`src/rtl/qsgmii_mon_pkg.sv`:
```
// ---------------------------------------------------------------------------
// qsgmii_mon_pkg
// Shared definitions for the QSGMII link monitor: per-channel FSM state
// encoding, speed codes as reported by the QSGMII core, the speed value
// presented while in reset, and a counter-width helper.
// ---------------------------------------------------------------------------
package qsgmii_mon_pkg;

    localparam int NUM_CH = 4;

    typedef enum logic [1:0] {
        ST_DOWN    = 2'd0,
        ST_QUAL    = 2'd1,
        ST_UP      = 2'd2,
        ST_RESTART = 2'd3
    } link_state_t;

    localparam logic [1:0] SPD_10    = 2'b00;
    localparam logic [1:0] SPD_100   = 2'b01;
    localparam logic [1:0] SPD_1G    = 2'b10;
    localparam logic [1:0] SPD_RSVD  = 2'b11;
    localparam logic [1:0] SPD_RESET = SPD_1G;

    // Bits needed to hold 0..max_value; never less than one bit so that
    // degenerate parameter choices still produce a legal vector.
    function automatic int cnt_width(input int max_value);
        return (max_value < 2) ? 1 : $clog2(max_value + 1);
    endfunction

endpackage

```
`src/rtl/qsgmii_link_mon_ch.sv`:
```
// ---------------------------------------------------------------------------
// qsgmii_link_mon_ch
// One channel of the QSGMII link monitor: 2-flop synchronizers on the raw
// link/speed status, a DOWN/QUAL/UP/RESTART state machine with debounce,
// down-timer and restart-pulse counters.
//
// Ports
//   clk             system clock
//   rst_n           asynchronous active-low reset
//   link_in         raw link status (asynchronous to clk)
//   speed_in        raw speed code (asynchronous to clk)
//   link_up         debounced link state
//   link_change     one-cycle pulse on every link_up transition
//   an_restart_req  auto-negotiation restart request
//   speed_out       debounced speed code
// ---------------------------------------------------------------------------
module qsgmii_link_mon_ch
    import qsgmii_mon_pkg::*;
#(
    parameter int DEBOUNCE_CYCLES = 16,
    parameter int RESTART_TIMEOUT = 1250000,
    parameter int RESTART_PULSE   = 4
) (
    input  logic       clk,
    input  logic       rst_n,
    input  logic       link_in,
    input  logic [1:0] speed_in,
    output logic       link_up,
    output logic       link_change,
    output logic       an_restart_req,
    output logic [1:0] speed_out
);

    localparam int DB_W  = cnt_width(DEBOUNCE_CYCLES - 1);
    localparam int TMR_W = cnt_width(RESTART_TIMEOUT - 1);
    localparam int PUL_W = cnt_width(RESTART_PULSE - 1);

    // The sample that starts a candidate run leaves the counter at 0, so the
    // DEBOUNCE_CYCLES-th identical sample arrives while it reads D-2.
    localparam logic [DB_W-1:0]  DB_LAST  = DB_W'(DEBOUNCE_CYCLES - 2);
    localparam logic [DB_W-1:0]  DB_MAX   = DB_W'(DEBOUNCE_CYCLES - 1);
    localparam logic [TMR_W-1:0] TMR_LAST = TMR_W'(RESTART_TIMEOUT - 1);
    localparam logic [PUL_W-1:0] PUL_LAST = PUL_W'(RESTART_PULSE - 1);

    logic [1:0]       link_sync_reg;
    logic [1:0]       speed_sync1_reg;
    logic [1:0]       speed_sync2_reg;
    logic             link_s;
    logic [1:0]       speed_s;

    link_state_t      state_reg;
    logic [TMR_W-1:0] timer_reg;
    logic [DB_W-1:0]  db_cnt_reg;
    logic [PUL_W-1:0] pulse_cnt_reg;
    logic [1:0]       cand_reg;       // speed value currently being debounced
    logic             link_up_reg;
    logic             link_change_reg;
    logic             restart_req_reg;
    logic [1:0]       speed_out_reg;

    // Synchronizers
    always_ff @(posedge clk or negedge rst_n) begin
        if (!rst_n) begin
            link_sync_reg   <= '0;
            speed_sync1_reg <= '0;
            speed_sync2_reg <= '0;
        end else begin
            link_sync_reg   <= {link_sync_reg[0], link_in};
            speed_sync1_reg <= speed_in;
            speed_sync2_reg <= speed_sync1_reg;
        end
    end

    assign link_s  = link_sync_reg[1];
    assign speed_s = speed_sync2_reg;

    // Channel FSM with registered outputs
    always_ff @(posedge clk or negedge rst_n) begin
        if (!rst_n) begin
            state_reg       <= ST_DOWN;
            timer_reg       <= '0;
            db_cnt_reg      <= '0;
            pulse_cnt_reg   <= '0;
            cand_reg        <= SPD_RESET;
            link_up_reg     <= 1'b0;
            link_change_reg <= 1'b0;
            restart_req_reg <= 1'b0;
            speed_out_reg   <= SPD_RESET;
        end else begin
            link_change_reg <= 1'b0;
            case (state_reg)
                ST_DOWN: begin
                    if (link_s) begin
                        // This sample is the first of the debounce run.
                        state_reg  <= ST_QUAL;
                        cand_reg   <= speed_s;
                        db_cnt_reg <= '0;
                    end else if (timer_reg == TMR_LAST) begin
                        state_reg       <= ST_RESTART;
                        restart_req_reg <= 1'b1;
                        pulse_cnt_reg   <= '0;
                    end else begin
                        timer_reg <= timer_reg + 1'b1;
                    end
                end

                ST_QUAL: begin
                    if (!link_s) begin
                        state_reg <= ST_DOWN;
                        timer_reg <= '0;
                    end else if (speed_s != cand_reg || speed_s == SPD_RSVD) begin
                        cand_reg   <= speed_s;
                        db_cnt_reg <= '0;
                    end else if (db_cnt_reg == DB_LAST) begin
                        state_reg       <= ST_UP;
                        link_up_reg     <= 1'b1;
                        link_change_reg <= 1'b1;
                        speed_out_reg   <= cand_reg;
                        db_cnt_reg      <= '0;
                    end else if (db_cnt_reg != DB_MAX) begin
                        db_cnt_reg <= db_cnt_reg + 1'b1;
                    end
                end

                ST_UP: begin
                    // Link loss wins over any concurrent speed change.
                    if (!link_s) begin
                        state_reg       <= ST_DOWN;
                        link_up_reg     <= 1'b0;
                        link_change_reg <= 1'b1;
                        timer_reg       <= '0;
                    end else if (speed_s != cand_reg) begin
                        cand_reg   <= speed_s;
                        db_cnt_reg <= '0;
                    end else if (cand_reg == speed_out_reg || cand_reg == SPD_RSVD) begin
                        db_cnt_reg <= '0;
                    end else if (db_cnt_reg == DB_LAST) begin
                        speed_out_reg <= cand_reg;
                        db_cnt_reg    <= '0;
                    end else if (db_cnt_reg != DB_MAX) begin
                        db_cnt_reg <= db_cnt_reg + 1'b1;
                    end
                end

                ST_RESTART: begin
                    // Link status is deliberately not looked at here.
                    if (pulse_cnt_reg == PUL_LAST) begin
                        state_reg       <= ST_DOWN;
                        restart_req_reg <= 1'b0;
                        timer_reg       <= '0;
                    end else begin
                        pulse_cnt_reg <= pulse_cnt_reg + 1'b1;
                    end
                end

                default: state_reg <= ST_DOWN;
            endcase
        end
    end

    assign link_up        = link_up_reg;
    assign link_change    = link_change_reg;
    assign an_restart_req = restart_req_reg;
    assign speed_out      = speed_out_reg;

endmodule

```
`src/rtl/qsgmii_link_monitor.sv`:
```
// ---------------------------------------------------------------------------
// qsgmii_link_monitor
// Debounces the four per-channel link/speed status outputs of one QSGMII
// core and requests auto-negotiation restarts on channels that stay down.
// Channels are fully independent.
//
// Ports
//   clk                         system clock
//   rst_n                       asynchronous active-low reset
//   status_link_in[3:0]         raw link status, bit n = channel n
//   status_speed_in_ch0..ch3    raw speed code per channel
//   status_speed_out_ch0..ch3   debounced speed code per channel
//   link_up[3:0]                debounced link state
//   link_change[3:0]            one-cycle pulse on link_up transitions
//   an_restart_req[3:0]         auto-negotiation restart request
// ---------------------------------------------------------------------------
module qsgmii_link_monitor
    import qsgmii_mon_pkg::*;
#(
    parameter int DEBOUNCE_CYCLES = 16,
    parameter int RESTART_TIMEOUT = 1250000,
    parameter int RESTART_PULSE   = 4
) (
    input  logic              clk,
    input  logic              rst_n,
    input  logic [NUM_CH-1:0] status_link_in,
    input  logic [1:0]        status_speed_in_ch0,
    input  logic [1:0]        status_speed_in_ch1,
    input  logic [1:0]        status_speed_in_ch2,
    input  logic [1:0]        status_speed_in_ch3,
    output logic [1:0]        status_speed_out_ch0,
    output logic [1:0]        status_speed_out_ch1,
    output logic [1:0]        status_speed_out_ch2,
    output logic [1:0]        status_speed_out_ch3,
    output logic [NUM_CH-1:0] link_up,
    output logic [NUM_CH-1:0] link_change,
    output logic [NUM_CH-1:0] an_restart_req
);

    logic [1:0] speed_in_arr  [NUM_CH];
    logic [1:0] speed_out_arr [NUM_CH];

    assign speed_in_arr[0] = status_speed_in_ch0;
    assign speed_in_arr[1] = status_speed_in_ch1;
    assign speed_in_arr[2] = status_speed_in_ch2;
    assign speed_in_arr[3] = status_speed_in_ch3;

    assign status_speed_out_ch0 = speed_out_arr[0];
    assign status_speed_out_ch1 = speed_out_arr[1];
    assign status_speed_out_ch2 = speed_out_arr[2];
    assign status_speed_out_ch3 = speed_out_arr[3];

    generate
        for (genvar gi = 0; gi < NUM_CH; gi++) begin : g_ch
            qsgmii_link_mon_ch #(
                .DEBOUNCE_CYCLES (DEBOUNCE_CYCLES),
                .RESTART_TIMEOUT (RESTART_TIMEOUT),
                .RESTART_PULSE   (RESTART_PULSE)
            ) u_ch (
                .clk            (clk),
                .rst_n          (rst_n),
                .link_in        (status_link_in[gi]),
                .speed_in       (speed_in_arr[gi]),
                .link_up        (link_up[gi]),
                .link_change    (link_change[gi]),
                .an_restart_req (an_restart_req[gi]),
                .speed_out      (speed_out_arr[gi])
            );
        end
    endgenerate

endmodule

```
`config.mk`:
```
export PLATFORM = asap7
export DESIGN_NAME = qsgmii_link_monitor
export DESIGN_NICKNAME = d
export VERILOG_FILES = /design/src/rtl/qsgmii_mon_pkg.sv /design/src/rtl/qsgmii_link_mon_ch.sv /design/src/rtl/qsgmii_link_monitor.sv
export SDC_FILE = /design/constraint.sdc
export NUM_CORES = 1
export LEC_CHECK = 0
export BUFFER_PORTS_ARGS = -buffer_cell BUFx2_ASAP7_75t_R
export CORE_UTILIZATION = 56
export CORNER = TC
export DETAILED_ROUTE_END_ITERATION = 8
export PLACE_DENSITY = 0.78
export SETUP_SLACK_MARGIN = 10.0
export SKIP_LAST_GASP = 1
export SLEW_MARGIN = 30
export SYNTH_ARGS = -nofsm -noshare
export SYNTH_HDL_FRONTEND = slang
export SYNTH_SLANG_ARGS = --single-unit
export TNS_END_PERCENT = 50
```
`constraint.sdc`:
```
# times in ps, capacitances in fF
create_clock -name clk -period 342 [get_ports clk]
set_input_delay 17.1 -clock clk [delete_from_list [all_inputs] [get_ports clk]]
set_output_delay 17.1 -clock clk [all_outputs]
set_load 1 [all_outputs]
```
-- Word level (Yosys, flattened, before mapping)
Cells that the tools add are included.
- flip-flop bits (word level): 168
- input port bits: 14
- output and inout bits: 20
- logic and storage cells: 452
- add/subtract/negate cells: 12
- equality and inequality tests: 120
- multiplexer cells: 212
- reduce and logical (&&, ||, !) cells: 60
- operator list (cell ; count):
    $mux W21 ; 16
    $pmux W21 S3 ; 4
    $mux W2 ; 84
    $mux W4 ; 32
    $add A21 B1 Y21 const B ; 4
    $eq A21 B21 Y1 const B ; 4
    $ne A2 B1 Y1 const B ; 32
    $ne A2 B2 Y1 const B ; 32
    $reduce_and A4 Y1 ; 16
    $pmux W4 S3 ; 4
    $reduce_and A6 Y1 ; 8
    $mux W1 ; 44
    $eq A2 B2 Y1 const B ; 20
    $reduce_and A5 Y1 ; 8
    $pmux W2 S2 ; 8
    $pmux W2 S4 ; 4
    $ne A3 B3 Y1 const B ; 8
    $pmux W1 S2 ; 12
    $pmux W2 S3 ; 4
    $add A4 B1 Y4 const B ; 4
    $eq A4 B4 Y1 const B ; 4
    $ne A4 B4 Y1 const B ; 4
    $reduce_bool A2 Y1 ; 8
    $ne A3 B1 Y1 const B ; 4
    other kinds (8) ; 36

-- Longest topological paths before layout
Gate-level depths: netlist of the first run.
- depth in word-level cells: 7
- gate-level depth with buffers: 10
- gate-level depth less buffers: 6

-- Cells and area by module
From an unflattened synthesis of the first run, not the netlist that was laid out.
- cell total of the unflattened synthesis: 965
- area total of the unflattened synthesis: 136.790 sq um
- by module, submodules not included (module ; times used ; cells an instance ; area each (sq um) ; sequential area each (sq um)):
    qsgmii_link_mon_ch (g_ch[0].u_ch ...) ; 2 ; 243 ; 34.219 ; 15.921
    qsgmii_link_mon_ch (g_ch[2].u_ch) ; 1 ; 239 ; 34.467 ; 15.921
    qsgmii_link_mon_ch (g_ch[3].u_ch) ; 1 ; 240 ; 33.884 ; 15.921

-- Least setup slack after synthesis of the first run
OpenSTA, ideal clock, no wires.
- path type: register -> register
- from: register g_ch[2].u_ch.timer_reg[0]
- to: register g_ch[2].u_ch.timer_reg[18]
- library setup time: 24.8 ps
- arrival: 336.6 ps
- data required time: 317.2 ps
- path slack: -19.4 ps
- stages on the path, launching flop included: 11
- path buffers: 4
- period minus slack after synthesis: 361.4 ps
- cells stage by stage: DFFASRHQNx1 > BUFx6f > OR4x1 > BUFx6f > OR3x1 > OR5x1 > BUFx6f > AND2x4 > BUFx6f > OA211x2 > AOI21x1
- word-level cells in the longest chain between the ends: 4
- elaborated cells between the ends (all ways): 7
- classes of those cells: add/sub (1); eq/ne (2); mux (3); reduce/logical (1)
- ends and longest elaborated chain (item ; RTL line ; text):
    from (decl) ; qsgmii_link_mon_ch.sv:52 ; logic [TMR_W-1:0] timer_reg;
    from (signal assigned) ; qsgmii_link_mon_ch.sv:103 ; timer_reg <= timer_reg + 1'b1;
    $add A21 B1 Y21 ; qsgmii_link_mon_ch.sv:103 ;
    $mux W21 ; qsgmii_link_mon_ch.sv:98 ; end else if (timer_reg == TMR_LAST) begin
    $mux W21 ; qsgmii_link_mon_ch.sv:93 ; if (link_s) begin
    $pmux W21 S3 ; qsgmii_link_mon_ch.sv:91 ; case (state_reg)
Several ways; a longest one is shown, not always the timed one. The select of a mux whose other input is x is not followed.
A chain may end at the register's enable or synchronous reset.

-- Worst setup path in the final report of the first run
- from: register g_ch[2].u_ch.timer_reg[3]
- to: register g_ch[2].u_ch.timer_reg[12]
The elaborated chain is that of the path after synthesis.

==> results.sh, run 1 <==
export IMPL_ys_ff_latch=168
export IMPL_yosys_most_used_dff="DFFASRHQNx1"
export IMPL_die_y_microns=17.7
export IMPL_avgSynthCellArea_sq_um=0.142
export IMPL_crit_end="g_ch[2].u_ch.timer_reg[12]$_DFFE_PN0P_"
export IMPL_grt_max_degree=55
export IMPL_num_io_pins=34
export IMPL_critPathArrivalTime_ps=403
export IMPL_p_leak_uw=0.124
export IMPL_post_route_cells_drive_above_1_share_pct=28.5
export IMPL_hp_class="in -> async"
export IMPL_synthTopCellsByCount="DFFASRHQNx1 (168), INVx1 (123), AO21x1 (69)"
export IMPL_yosys_cell_types_count=40
export IMPL_yosysTopAreaCellShare_pct=45.9
export IMPL_reg2reg_depth=7
export IMPL_path_clk_slew_ps=17
export IMPL_startpoint="g_ch[2].u_ch.timer_reg[3]$_DFFE_PN0P_"
export IMPL_fp_row_count=57
export IMPL_peakVddDrop_mv=4.63
export IMPL_m2_length_microns=882
export IMPL_skew_ps=6.19
export IMPL_fp_dieW_microns=17.7
export IMPL_power_density_nw_per_um2=10100
export IMPL_wl_m3_mm=1.22
export IMPL_design_core_area_sq_um=241
export IMPL_worst_ep_required_time_ps=419
export IMPL_grt_pass1_wl_mm=3.97
export IMPL_syn_inst=976
export IMPL_drcViolationCount=0
export IMPL_cts_sinks=168
export IMPL_slew_headroom_pct=62.8
export IMPL_num_antenna_cells=0
export IMPL_numCtsBuffers=17
export IMPL_tightest_slew_ps=119
export IMPL_finalHoldViolCount=0
export IMPL_first_iter_violations=246
export IMPL_viasPerCell=6.92
export IMPL_port_buffers=33
export IMPL_htreeDepth=4
export IMPL_vias=9799
export IMPL_routed_wl_mm=2.31
export IMPL_initial_core_util_pct=57.5
export IMPL_ys_async_sr_fraction_pct=100
export IMPL_r2r_end="g_ch[2].u_ch.timer_reg[12]$_DFFE_PN0P_"
export IMPL_clk_latency_ps=86
export IMPL_drtPass1Iterations=4
export IMPL_crit_fanout=10
export IMPL_cp_start_kind="flop"
export IMPL_period_share_pct=95.4
export IMPL_synth_most_common_cell="DFFASRHQNx1"
export IMPL_route_m4_wl_microns=179
export IMPL_rsz0062_at_grt="true"
export IMPL_cts_buffer_depth=2
export IMPL_routedWlPerCell_microns=1.63
export IMPL_ys_warnings_count=1
export IMPL_final_max_slew_viol_count=0
export IMPL_synth_area_sq_um=139
export IMPL_cts_tree="built"
export IMPL_ys_seq_area_share_pct=45.9
export IMPL_nets=1304
export IMPL_synth_top_area_cell="DFFASRHQNx1"
export IMPL_drv_cap=0
export IMPL_fin_crit_ps=326
export IMPL_hpwlAfterDp_mm=1.63
export IMPL_r2r_start="g_ch[2].u_ch.timer_reg[3]$_DFFE_PN0P_"
export IMPL_tns_ps=0
export IMPL_reg2reg_setup_slack_ps=16
export IMPL_finalSetupViolCount=0
export IMPL_ant_nets=0
export IMPL_fmax_mhz=3060
export IMPL_grt_usage_pct=9.10
export IMPL_grt_ovfl_total=0
export IMPL_gp_congestion=0.547
export IMPL_status="completed"
export IMPL_grt_pass1_vias=9003
export IMPL_die_area_sq_um=314
export IMPL_areaGrowthSynthToFinish_pct=19.4
export IMPL_ys_top_cells_by_area="DFFASRHQNx1 (46%), AO21x1 (4.4%), OA21x2 (4.0%)"
export IMPL_cp_end_kind="flop"
export IMPL_path_class="reg -> reg"
export IMPL_cts_root_buf="BUFx4"
export IMPL_largest_register_ff_count=84
export IMPL_p_total_uw=1660
[critical path, cell delays in order (launching register included)]
cell and delay, ps:
DFFASRHQNx1 66, OR4x1 44, OR3x1 30, OR5x2 62
AND3x4 36, BUFx3 27, AO21x1 26, OA21x2 23
[layout make-up]
type,instances,area (sq um)
repair buffers,172,14.2
clock buffers,22,4.30
clock inverters,10,1.21
well taps,114,3.32
multi-input cells,640,66.1
tie cells,168,7.35
fillers,1242,75.4
flip-flops and latches,168,63.7
inverters,123,5.38
[per-layer routing]
layer	part of all wire [%]	global-route usage, %	vias up
M7	0	0	-
M6	0	0	0
M5	1.3	1.70	0
M4	7.7	2.28	33
M3	53	19.1	474
M2	38	21.2	5463
M1	-	-	3829
[worst min-delay path by stage]
stage                                                 to  cells after the start
2_1_floorplan       g_ch[0].u_ch.cand_reg[1]$_DFFE_PN1P_                      0
6_report       g_ch[3].u_ch.pulse_cnt_reg[0]$_DFFE_PN0P_                      6
5_1_grt        g_ch[2].u_ch.speed_sync1_reg[1]$_DFF_PN0_                      6
4_1_cts                g_ch[2].u_ch.speed_s[1]$_DFF_PN0_                      5
3_5_place_dp   g_ch[3].u_ch.speed_sync1_reg[0]$_DFF_PN0_                      1
3_3_place_gp     g_ch[2].u_ch.link_sync_reg[0]$_DFF_PN0_                      1
[per-stage QoR]
step	instance area [sq um]	std cells	hold slack [ps]	utilization [%]	worst slack [ps]
CTS	165	1410	1.10	68.3	13.4
global route	166	1417	11.0	68.7	7.96
global placement	154	1311	22.4	63.9	5.74
finish	166	1417	15.4	68.7	15.6
floorplan	146	1143	-9.57	-	-5.69
detailed placement	154	1311	22.6	63.9	-2.42
[layout by cell type, fill, tap and decap left out, drive strengths merged, types with 4 or more instances in the layout]
cell type	count
XNOR2	14
TIEHI	168
OR3	48
OR5	8
AOI21	32
OA21	55
AO21	69
INV	132
OA211	14
NOR3	7
AND2	37
AOI22	6
XOR2	8
OAI21	39
OR4	42
OAI22	8
NAND2	64
DFFASRHQN	168
AO22	8
AND5	7
AOI211	4
AND4	15
AO32	5
AND3	58
BUF	194
AO221	6
NOR2	48
OR2	28
[cell families after synthesis]
family | share of synthesized area (%)
xor+xnor | 2.54
buf+inv | 6.50
flops | 45.9
compound gates | 20.3
simple gates | 24.7
other cells | 0.0315
[power by group]
group          total [uW]  internal [uW]  switching (uW)
clock                 506            275             232
sequential            533            464            69.0
combinational         625            289             336
total                1660           1030             636
[timing repair]
| item | in CTS | in global routing |
|---|---|---|
| hold endpoints to repair | 66 | 1 |
| endpoints found under the setup margin | 14 | 8 |
| gates cloned | 0 | 0 |
| hold buffers | 64 | 1 |
| pin swaps | 1 | 4 |
| gates resized for setup | 2 | 1 |
| setup buffers | 3 | 4 |
(Power assumes the default switching activity.)
==> run 2: changes to the inputs <==
--- a/config.mk
+++ b/config.mk
@@ -6,13 +6,13 @@
 export NUM_CORES = 1
 export LEC_CHECK = 0
 export BUFFER_PORTS_ARGS = -buffer_cell BUFx2_ASAP7_75t_R
-export CORE_UTILIZATION = 56
+export CORE_UTILIZATION = 64
 export CORNER = TC
 export DETAILED_ROUTE_END_ITERATION = 8
-export PLACE_DENSITY = 0.78
+export PLACE_DENSITY = 0.84
 export SETUP_SLACK_MARGIN = 10.0
 export SKIP_LAST_GASP = 1
-export SLEW_MARGIN = 30
+export SLEW_MARGIN = 20
 export SYNTH_ARGS = -nofsm -noshare
 export SYNTH_HDL_FRONTEND = slang
 export SYNTH_SLANG_ARGS = --single-unit
==> constraint.sdc (replaced) <==
# times in ps, capacitances in fF
create_clock -name clk -period 380 [get_ports clk]
set_input_delay 19 -clock clk [delete_from_list [all_inputs] [get_ports clk]]
set_output_delay 19 -clock clk [all_outputs]
set_load 1 [all_outputs]
==> run 2 against run 1 <==
Net effect:
- fmax shrank 8.7%
- count of clock-buffer cells in the layout unchanged
- sequential power decreased by 8.8%
- sequential cell count unchanged
- cell count down 3.5%
- largest cell class unchanged
- largest power group unchanged
- critical path depth unchanged
==> results.sh, run 2 (synthesis gave the netlist of run 1 again) <==
export IMPL_tightest_slew_ps=170
export IMPL_grt_max_degree=77
export IMPL_die_area_sq_um=279
export IMPL_p_leak_uw=0.115
export IMPL_numCtsBuffers=17
export IMPL_cts_tree="built"
export IMPL_hold_depth=5
export IMPL_reg2reg_setup_slack_ps=23
export IMPL_r2r_start="g_ch[2].u_ch.timer_reg[2]$_DFFE_PN0P_"
export IMPL_initial_core_util_pct=64.7
export IMPL_netSwitchingFraction_pct=38.9
export IMPL_hp_class="in -> reg"
export IMPL_htreeDepth=4
export IMPL_skew_ps=6.08
export IMPL_ctsHoldBuffers=64
export IMPL_clk_latency_ps=86
export IMPL_crit_chain="OR4x1 -> OR3x1 -> OR5x1 -> AND3x2 -> BUFx3 -> AO21x1 -> OA21x2"
export IMPL_vias=9830
export IMPL_cts_root_buf="BUFx4"
export IMPL_nets=1260
export IMPL_grt_ovfl_total=0
export IMPL_drcViolationCount=0
export IMPL_slew_headroom_pct=46.8
export IMPL_drv_cap=0
export IMPL_status="completed"
export IMPL_fp_row_count=54
export IMPL_grt_usage_pct=10.5
export IMPL_worstHoldStart="status_speed_in_ch0[1]"
export IMPL_holdPathEnd="g_ch[0].u_ch.speed_sync1_reg[1]$_DFF_PN0_"
export IMPL_netSwitchingPower_uw=569
export IMPL_nFillCells=1072
export IMPL_cp_end_kind="flop"
export IMPL_rsz0062_at_grt="false"
export IMPL_seq_power_share_pct=33.2
export IMPL_num_io_pins=34
export IMPL_routedWlPerCell_microns=1.73
export IMPL_reg2reg_depth=7
export IMPL_cp_num_buf_inv=1
export IMPL_cts_buffer_depth=2
export IMPL_ant_nets=0
export IMPL_viasPerCell=7.19
export IMPL_gp_congestion=0.571
export IMPL_power_density_nw_per_um2=9100
export IMPL_largest_register_ff_count=84
export IMPL_areaGrowthSynthToFinish_pct=16.1
export IMPL_post_route_cells_drive_above_1_share_pct=25.9
export IMPL_cp_slowest_cell="OR5x1"
export IMPL_r2r_end="g_ch[2].u_ch.timer_reg[12]$_DFFE_PN0P_"
export IMPL_clockPowerShare_pct=31.2
export IMPL_fin_crit_ps=357
export IMPL_num_antenna_cells=0
export IMPL_grt_pass1_vias=8839
export IMPL_dpl_cell_area_sq_um=151
export IMPL_port_buffers=33
export IMPL_first_iter_violations=238
export IMPL_path_clk_slew_ps=17
export IMPL_grt_pass1_wl_mm=3.98
export IMPL_peakVddDrop_mv=3.78
export IMPL_cp_start_kind="flop"
export IMPL_fp_dieW_microns=16.7
export IMPL_path_delay_family="simple AND/OR/NAND/NOR gates"
export IMPL_tns_ps=0
export IMPL_die_y_microns=16.7
export IMPL_cts_sinks=168
export IMPL_hpwlAfterDp_mm=1.58
export IMPL_design_core_area_sq_um=214
export IMPL_fmax_mhz=2800
export IMPL_drtPass1Iterations=4
export IMPL_worst_ep_required_time_ps=458
export IMPL_routed_wl_mm=2.36
export IMPL_crit_fanout=9
export IMPL_path_class="reg -> reg"
export IMPL_final_area_sq_um=161
export IMPL_combinationalPowerShare_pct=35.6
export IMPL_max_stage_delay_ps=74
export IMPL_period_share_pct=94.1
export IMPL_post_cts_setup_buffer_count=0
export IMPL_mostFrequentLayoutCells="DFFASRHQNx1 (168), TIEHIx1 (168), INVx1 (123)"
export IMPL_finalHoldViolCount=0
export IMPL_final_max_slew_viol_count=0
export IMPL_finalSetupViolCount=0
export IMPL_p_int_uw=895
export IMPL_utilization_pct=75.2
export IMPL_critPathArrivalTime_ps=435
==> run 2: how the worst max path moves through the flow <==
stage | start | endpoint | slack, ps | cells past startpoint
after global placement | g_ch[2].u_ch.timer_reg[2]$_DFFE_PN0P_ | g_ch[2].u_ch.timer_reg[12]$_DFFE_PN0P_ | 32 | 7
final | g_ch[2].u_ch.timer_reg[2]$_DFFE_PN0P_ | g_ch[2].u_ch.timer_reg[12]$_DFFE_PN0P_ | 23 | 7
after floorplan | g_ch[2].u_ch.timer_reg[0]$_DFFE_PN0P_ | g_ch[2].u_ch.timer_reg[18]$_DFFE_PN0P_ | 19 | 10
after CTS | g_ch[2].u_ch.timer_reg[2]$_DFFE_PN0P_ | g_ch[2].u_ch.timer_reg[12]$_DFFE_PN0P_ | 25 | 7
after detailed placement | g_ch[2].u_ch.timer_reg[2]$_DFFE_PN0P_ | g_ch[2].u_ch.timer_reg[9]$_DFFE_PN0P_ | 28 | 6
after global routing | g_ch[2].u_ch.timer_reg[2]$_DFFE_PN0P_ | g_ch[2].u_ch.timer_reg[13]$_DFFE_PN0P_ | 12 | 6
==> run 2: power by group through the flow <==
stage | Combinational, uW | Sequential [uW] | Clock [uW]
floorplan | 461 | 481 | 0
global placement | 502 | 493 | 0
detailed placement | 506 | 494 | 0
CTS | 520 | 486 | 459
global route | 548 | 491 | 476
finish | 522 | 486 | 456
==> run 2: per-stage QoR <==
stage                     hold slack [ps]  instances  setup slack (ps)  power, uW
after floorplan                     -7.67       1143              18.6        941
after CTS                          0.0187       1367              25.2       1460
after global placement               24.3       1271              32.2        995
after detailed placement             24.5       1271              27.8       1000
final                                3.87       1367              22.6       1460
after global routing                0.211       1367              12.3       1520
==> run 2: metal layers <==
metal  vias to the layer above  routed length (microns)  share of wire (%)  global-route usage [%]
M2                        5508                      855                 36                    24.4
M4                          37                      207                8.8                    2.04
M5                           0                       38                1.6                    2.23
M7                           -                        0                  0                       0
M6                           0                        0                  0                       0
M1                        3741                        -                  -                       -
M3                         544                     1260                 53                    22.4
==> run 2: final cells by class <==
class / instances / area, sq um / share of cell area [%]
Inverter: 123 / 5.38 / 3.34
Tap cell: 108 / 3.15 / 1.96
Clock inverter: 10 / 1.18 / 0.734
Tie cell: 168 / 7.35 / 4.57
Sequential cell: 168 / 63.7 / 39.6
Clock buffer: 22 / 4.26 / 2.65
Timing Repair Buffer: 128 / 10.0 / 6.24
Multi-Input combinational cell: 640 / 65.9 / 40.9
==> run 2: worst reg2reg max path, stage by stage, from the launching register on <==
cell and delay, ps:
DFFASRHQNx1 70, OR4x1 49, OR3x1 32, OR5x1 74, AND3x2 46, BUFx3 32
AO21x1 24, OA21x2 24
==> run 3: changes to the inputs <==
--- a/config.mk
+++ b/config.mk
@@ -5,6 +5,7 @@
 export SDC_FILE = /design/constraint.sdc
 export NUM_CORES = 1
 export LEC_CHECK = 0
+export ABC_AREA = 1
 export BUFFER_PORTS_ARGS = -buffer_cell BUFx2_ASAP7_75t_R
 export CORE_UTILIZATION = 64
 export CORNER = TC
==> run 3 against run 2 <==
Net effect:
- cell count increased by 19%
- setup slack improved by 17 ps
- fmax increased by 5.0%
==> results.sh, run 3 <==
export IMPL_ctsHoldBuffers=61
export IMPL_ys_top_cells_by_area="DFFASRHQNx1 (39%), OAI21x1 (11%), NAND2x1 (7.6%)"
export IMPL_period_share_pct=89.6
export IMPL_first_iter_violations=228
export IMPL_synth_most_common_cell="INVx1"
export IMPL_port_buffers=33
export IMPL_crit_chain="NOR2x2 -> NAND3x1 -> NOR2x2 -> INVx2 -> NOR2x1 -> AOI21x1 -> BUFx3 -> NAND3x1 -> NAND2x1"
export IMPL_die_y_microns=18.0
export IMPL_power_density_nw_per_um2=9810
export IMPL_layout_cells_most_common="INVx1"
export IMPL_yosys_cell_types_count=38
export IMPL_post_place_ws_ps=43.2
export IMPL_finalSetupViolCount=0
export IMPL_fp_dieW_microns=18.0
export IMPL_grt_max_degree=64
export IMPL_hp_class="in -> async"
export IMPL_grt_usage_pct=10.8
export IMPL_finalHoldViolCount=0
export IMPL_grt_pass1_vias=10200
export IMPL_reg2reg_setup_slack_ps=39
export IMPL_ys_async_sr_fraction_pct=100
export IMPL_grt_ovfl_total=0
export IMPL_clk_latency_ps=86
export IMPL_synthTopCellsByCount="INVx1 (180), DFFASRHQNx1 (168), OAI21x1 (149)"
export IMPL_numCtsBuffers=17
export IMPL_worst_ep_required_time_ps=444
export IMPL_cts_tree="built"
export IMPL_post_cts_setup_buffer_count=0
export IMPL_cts_sinks=168
export IMPL_cts_buffer_depth=2
export IMPL_p_total_uw=1820
export IMPL_gp_congestion=0.570
export IMPL_peakVddDrop_mv=5.53
export IMPL_cp_start_kind="flop"
export IMPL_fin_crit_ps=341
export IMPL_yosys_most_used_dff="DFFASRHQNx1"
export IMPL_cts_root_buf="BUFx4"
export IMPL_post_route_cells_drive_above_1_share_pct=20.0
export IMPL_routed_wl_mm=2.78
export IMPL_path_class="reg -> reg"
export IMPL_nFillCells=1244
export IMPL_path_delay_family="simple AND/OR/NAND/NOR gates"
export IMPL_ant_nets=0
export IMPL_drv_cap=0
export IMPL_num_io_pins=34
export IMPL_multi_input_area_sq_um=88.3
export IMPL_whs_ps=2.75
export IMPL_largest_register_ff_count=84
export IMPL_status="completed"
export IMPL_nets=1509
export IMPL_die_area_sq_um=325
export IMPL_reg2reg_depth=9
export IMPL_drcViolationCount=0
export IMPL_stdcell_count=1626
export IMPL_routedWlPerCell_microns=1.71
export IMPL_critPathArrivalTime_ps=405
export IMPL_drtPass1Iterations=4
export IMPL_dp_cells=1533
export IMPL_vias=11000
export IMPL_r2r_start="g_ch[2].u_ch.timer_reg[16]$_DFFE_PN0P_"
export IMPL_cp_slowest_cell="DFFASRHQNx1"
export IMPL_viasPerCell=6.78
export IMPL_final_max_slew_viol_count=0
export IMPL_path_clk_slew_ps=19
export IMPL_synth_top_area_cell="DFFASRHQNx1"
export IMPL_p_leak_uw=0.134
export IMPL_rsz0062_at_grt="false"
export IMPL_max_stage_delay_ps=81
export IMPL_regArea_sq_um=63.7
export IMPL_cp_end_kind="flop"
export IMPL_cp_num_buf_inv=2
export IMPL_ys_warnings_count=1
export IMPL_skew_ps=6.80
export IMPL_tightest_slew_ps=142
export IMPL_ys_ff_latch=168
export IMPL_hpwlAfterDp_mm=1.98
export IMPL_grt_pass1_wl_mm=4.70
export IMPL_crit_fanout=12
export IMPL_tns_ps=0
export IMPL_mostFrequentLayoutCells="INVx1 (180), DFFASRHQNx1 (168), TIEHIx1 (168)"
export IMPL_fmax_mhz=2940
export IMPL_slew_headroom_pct=55.5
export IMPL_r2r_end="g_ch[2].u_ch.timer_reg[2]$_DFFE_PN0P_"
export IMPL_num_antenna_cells=0
export IMPL_synth_area_sq_um=164
export IMPL_design_core_area_sq_um=255
export IMPL_fp_row_count=59
export IMPL_yosysTopAreaCellShare_pct=38.8
export IMPL_ys_seq_area_share_pct=38.8
export IMPL_avgSynthCellArea_sq_um=0.133
export IMPL_initial_core_util_pct=64.5
export IMPL_syn_inst=1234
export IMPL_htreeDepth=4
export IMPL_layout_setup_ws_ps=39.5
export IMPL_areaGrowthSynthToFinish_pct=13.0
[run 3: changes by cell type after synthesis, sizes merged, moves of 22 or more]
| cell | previous run | this run |
|---|---|---|
| AOI21 | 32 | 58 |
| INV | 123 | 189 |
| NAND2 | 64 | 148 |
| NAND3 | 3 | 30 |
| NOR2 | 48 | 135 |
| OA21 | 55 | 19 |
| OAI21 | 39 | 149 |
| OR3 | 48 | 19 |
| OR4 | 42 | 8 |
| XOR2 | 8 | 30 |
[run 3: metrics by stage]
step	area, sq um	utilization (%)
6_report	186	72.9
3_5_place_dp	176	69.0
4_1_cts	186	72.9
3_3_place_gp	176	69.0
2_1_floorplan	172	-
5_1_grt	186	72.9
[run 3: logic make-up (layout without fill, tap and decap cells)]
kind of cell | after synthesis | after routing | synth area share (%)
XOR/XNOR | 39 | 39 | 3.81
flip-flops | 168 | 168 | 38.8
AND/OR/NAND/NOR | 468 | 468 | 27.7
AO/OA/AOI/OAI | 329 | 329 | 22.3
other | 1 | 168 | 0.0266
buffers and inverters | 229 | 336 | 7.41
[run 3: layout make-up]
| cell class | count | share of cell area [%] |
|---|---|---|
| multi-input cells | 836 | 47.6 |
| flip-flops and latches | 168 | 34.3 |
| repair buffers | 115 | 4.79 |
| tie cells | 168 | 3.96 |
| clock inverters | 7 | 0.338 |
| well taps | 118 | 1.85 |
| clock buffers | 25 | 2.59 |
| inverters | 189 | 4.56 |
[run 3: power breakdown]
part | switching, uW | internal [uW] | leakage (uW)
clock network | 201 | 268 | 0.00785
logic | 516 | 280 | 0.0999
registers | 96.9 | 459 | 0.0258
[run 3: routing by layer]
metal	wire length, microns	share of wire (%)	GRT usage (%)	vias up
M7	0	0	0	-
M6	0	0	0	0
M5	27	0.97	1.84	0
M4	255	9.2	2.20	30
M3	1450	52	22.7	547
M2	1050	38	25.8	6112
M1	-	-	-	4338
[run 3: worst max path at each step]
stage	cells past startpoint	startpoint	endpoint	slack, ps
6_report	9	g_ch[2].u_ch.timer_reg[16]$_DFFE_PN0P_	g_ch[2].u_ch.timer_reg[2]$_DFFE_PN0P_	39
2_1_floorplan	9	g_ch[1].u_ch.state_reg[0]$_DFFE_PN0P_	g_ch[1].u_ch.timer_reg[17]$_DFFE_PN0P_	80
4_1_cts	9	g_ch[2].u_ch.timer_reg[16]$_DFFE_PN0P_	g_ch[2].u_ch.timer_reg[2]$_DFFE_PN0P_	40
3_3_place_gp	9	g_ch[2].u_ch.timer_reg[16]$_DFFE_PN0P_	g_ch[2].u_ch.timer_reg[0]$_DFFE_PN0P_	51
3_5_place_dp	9	g_ch[2].u_ch.timer_reg[16]$_DFFE_PN0P_	g_ch[2].u_ch.timer_reg[2]$_DFFE_PN0P_	43
5_1_grt	9	g_ch[2].u_ch.timer_reg[16]$_DFFE_PN0P_	g_ch[2].u_ch.timer_reg[2]$_DFFE_PN0P_	29
[run 3: tightest hold or removal path, stage by stage]
cell and delay, ps:
BUFx2 13, BUFx2 16, BUFx2 16, BUFx5 25, BUFx3 32
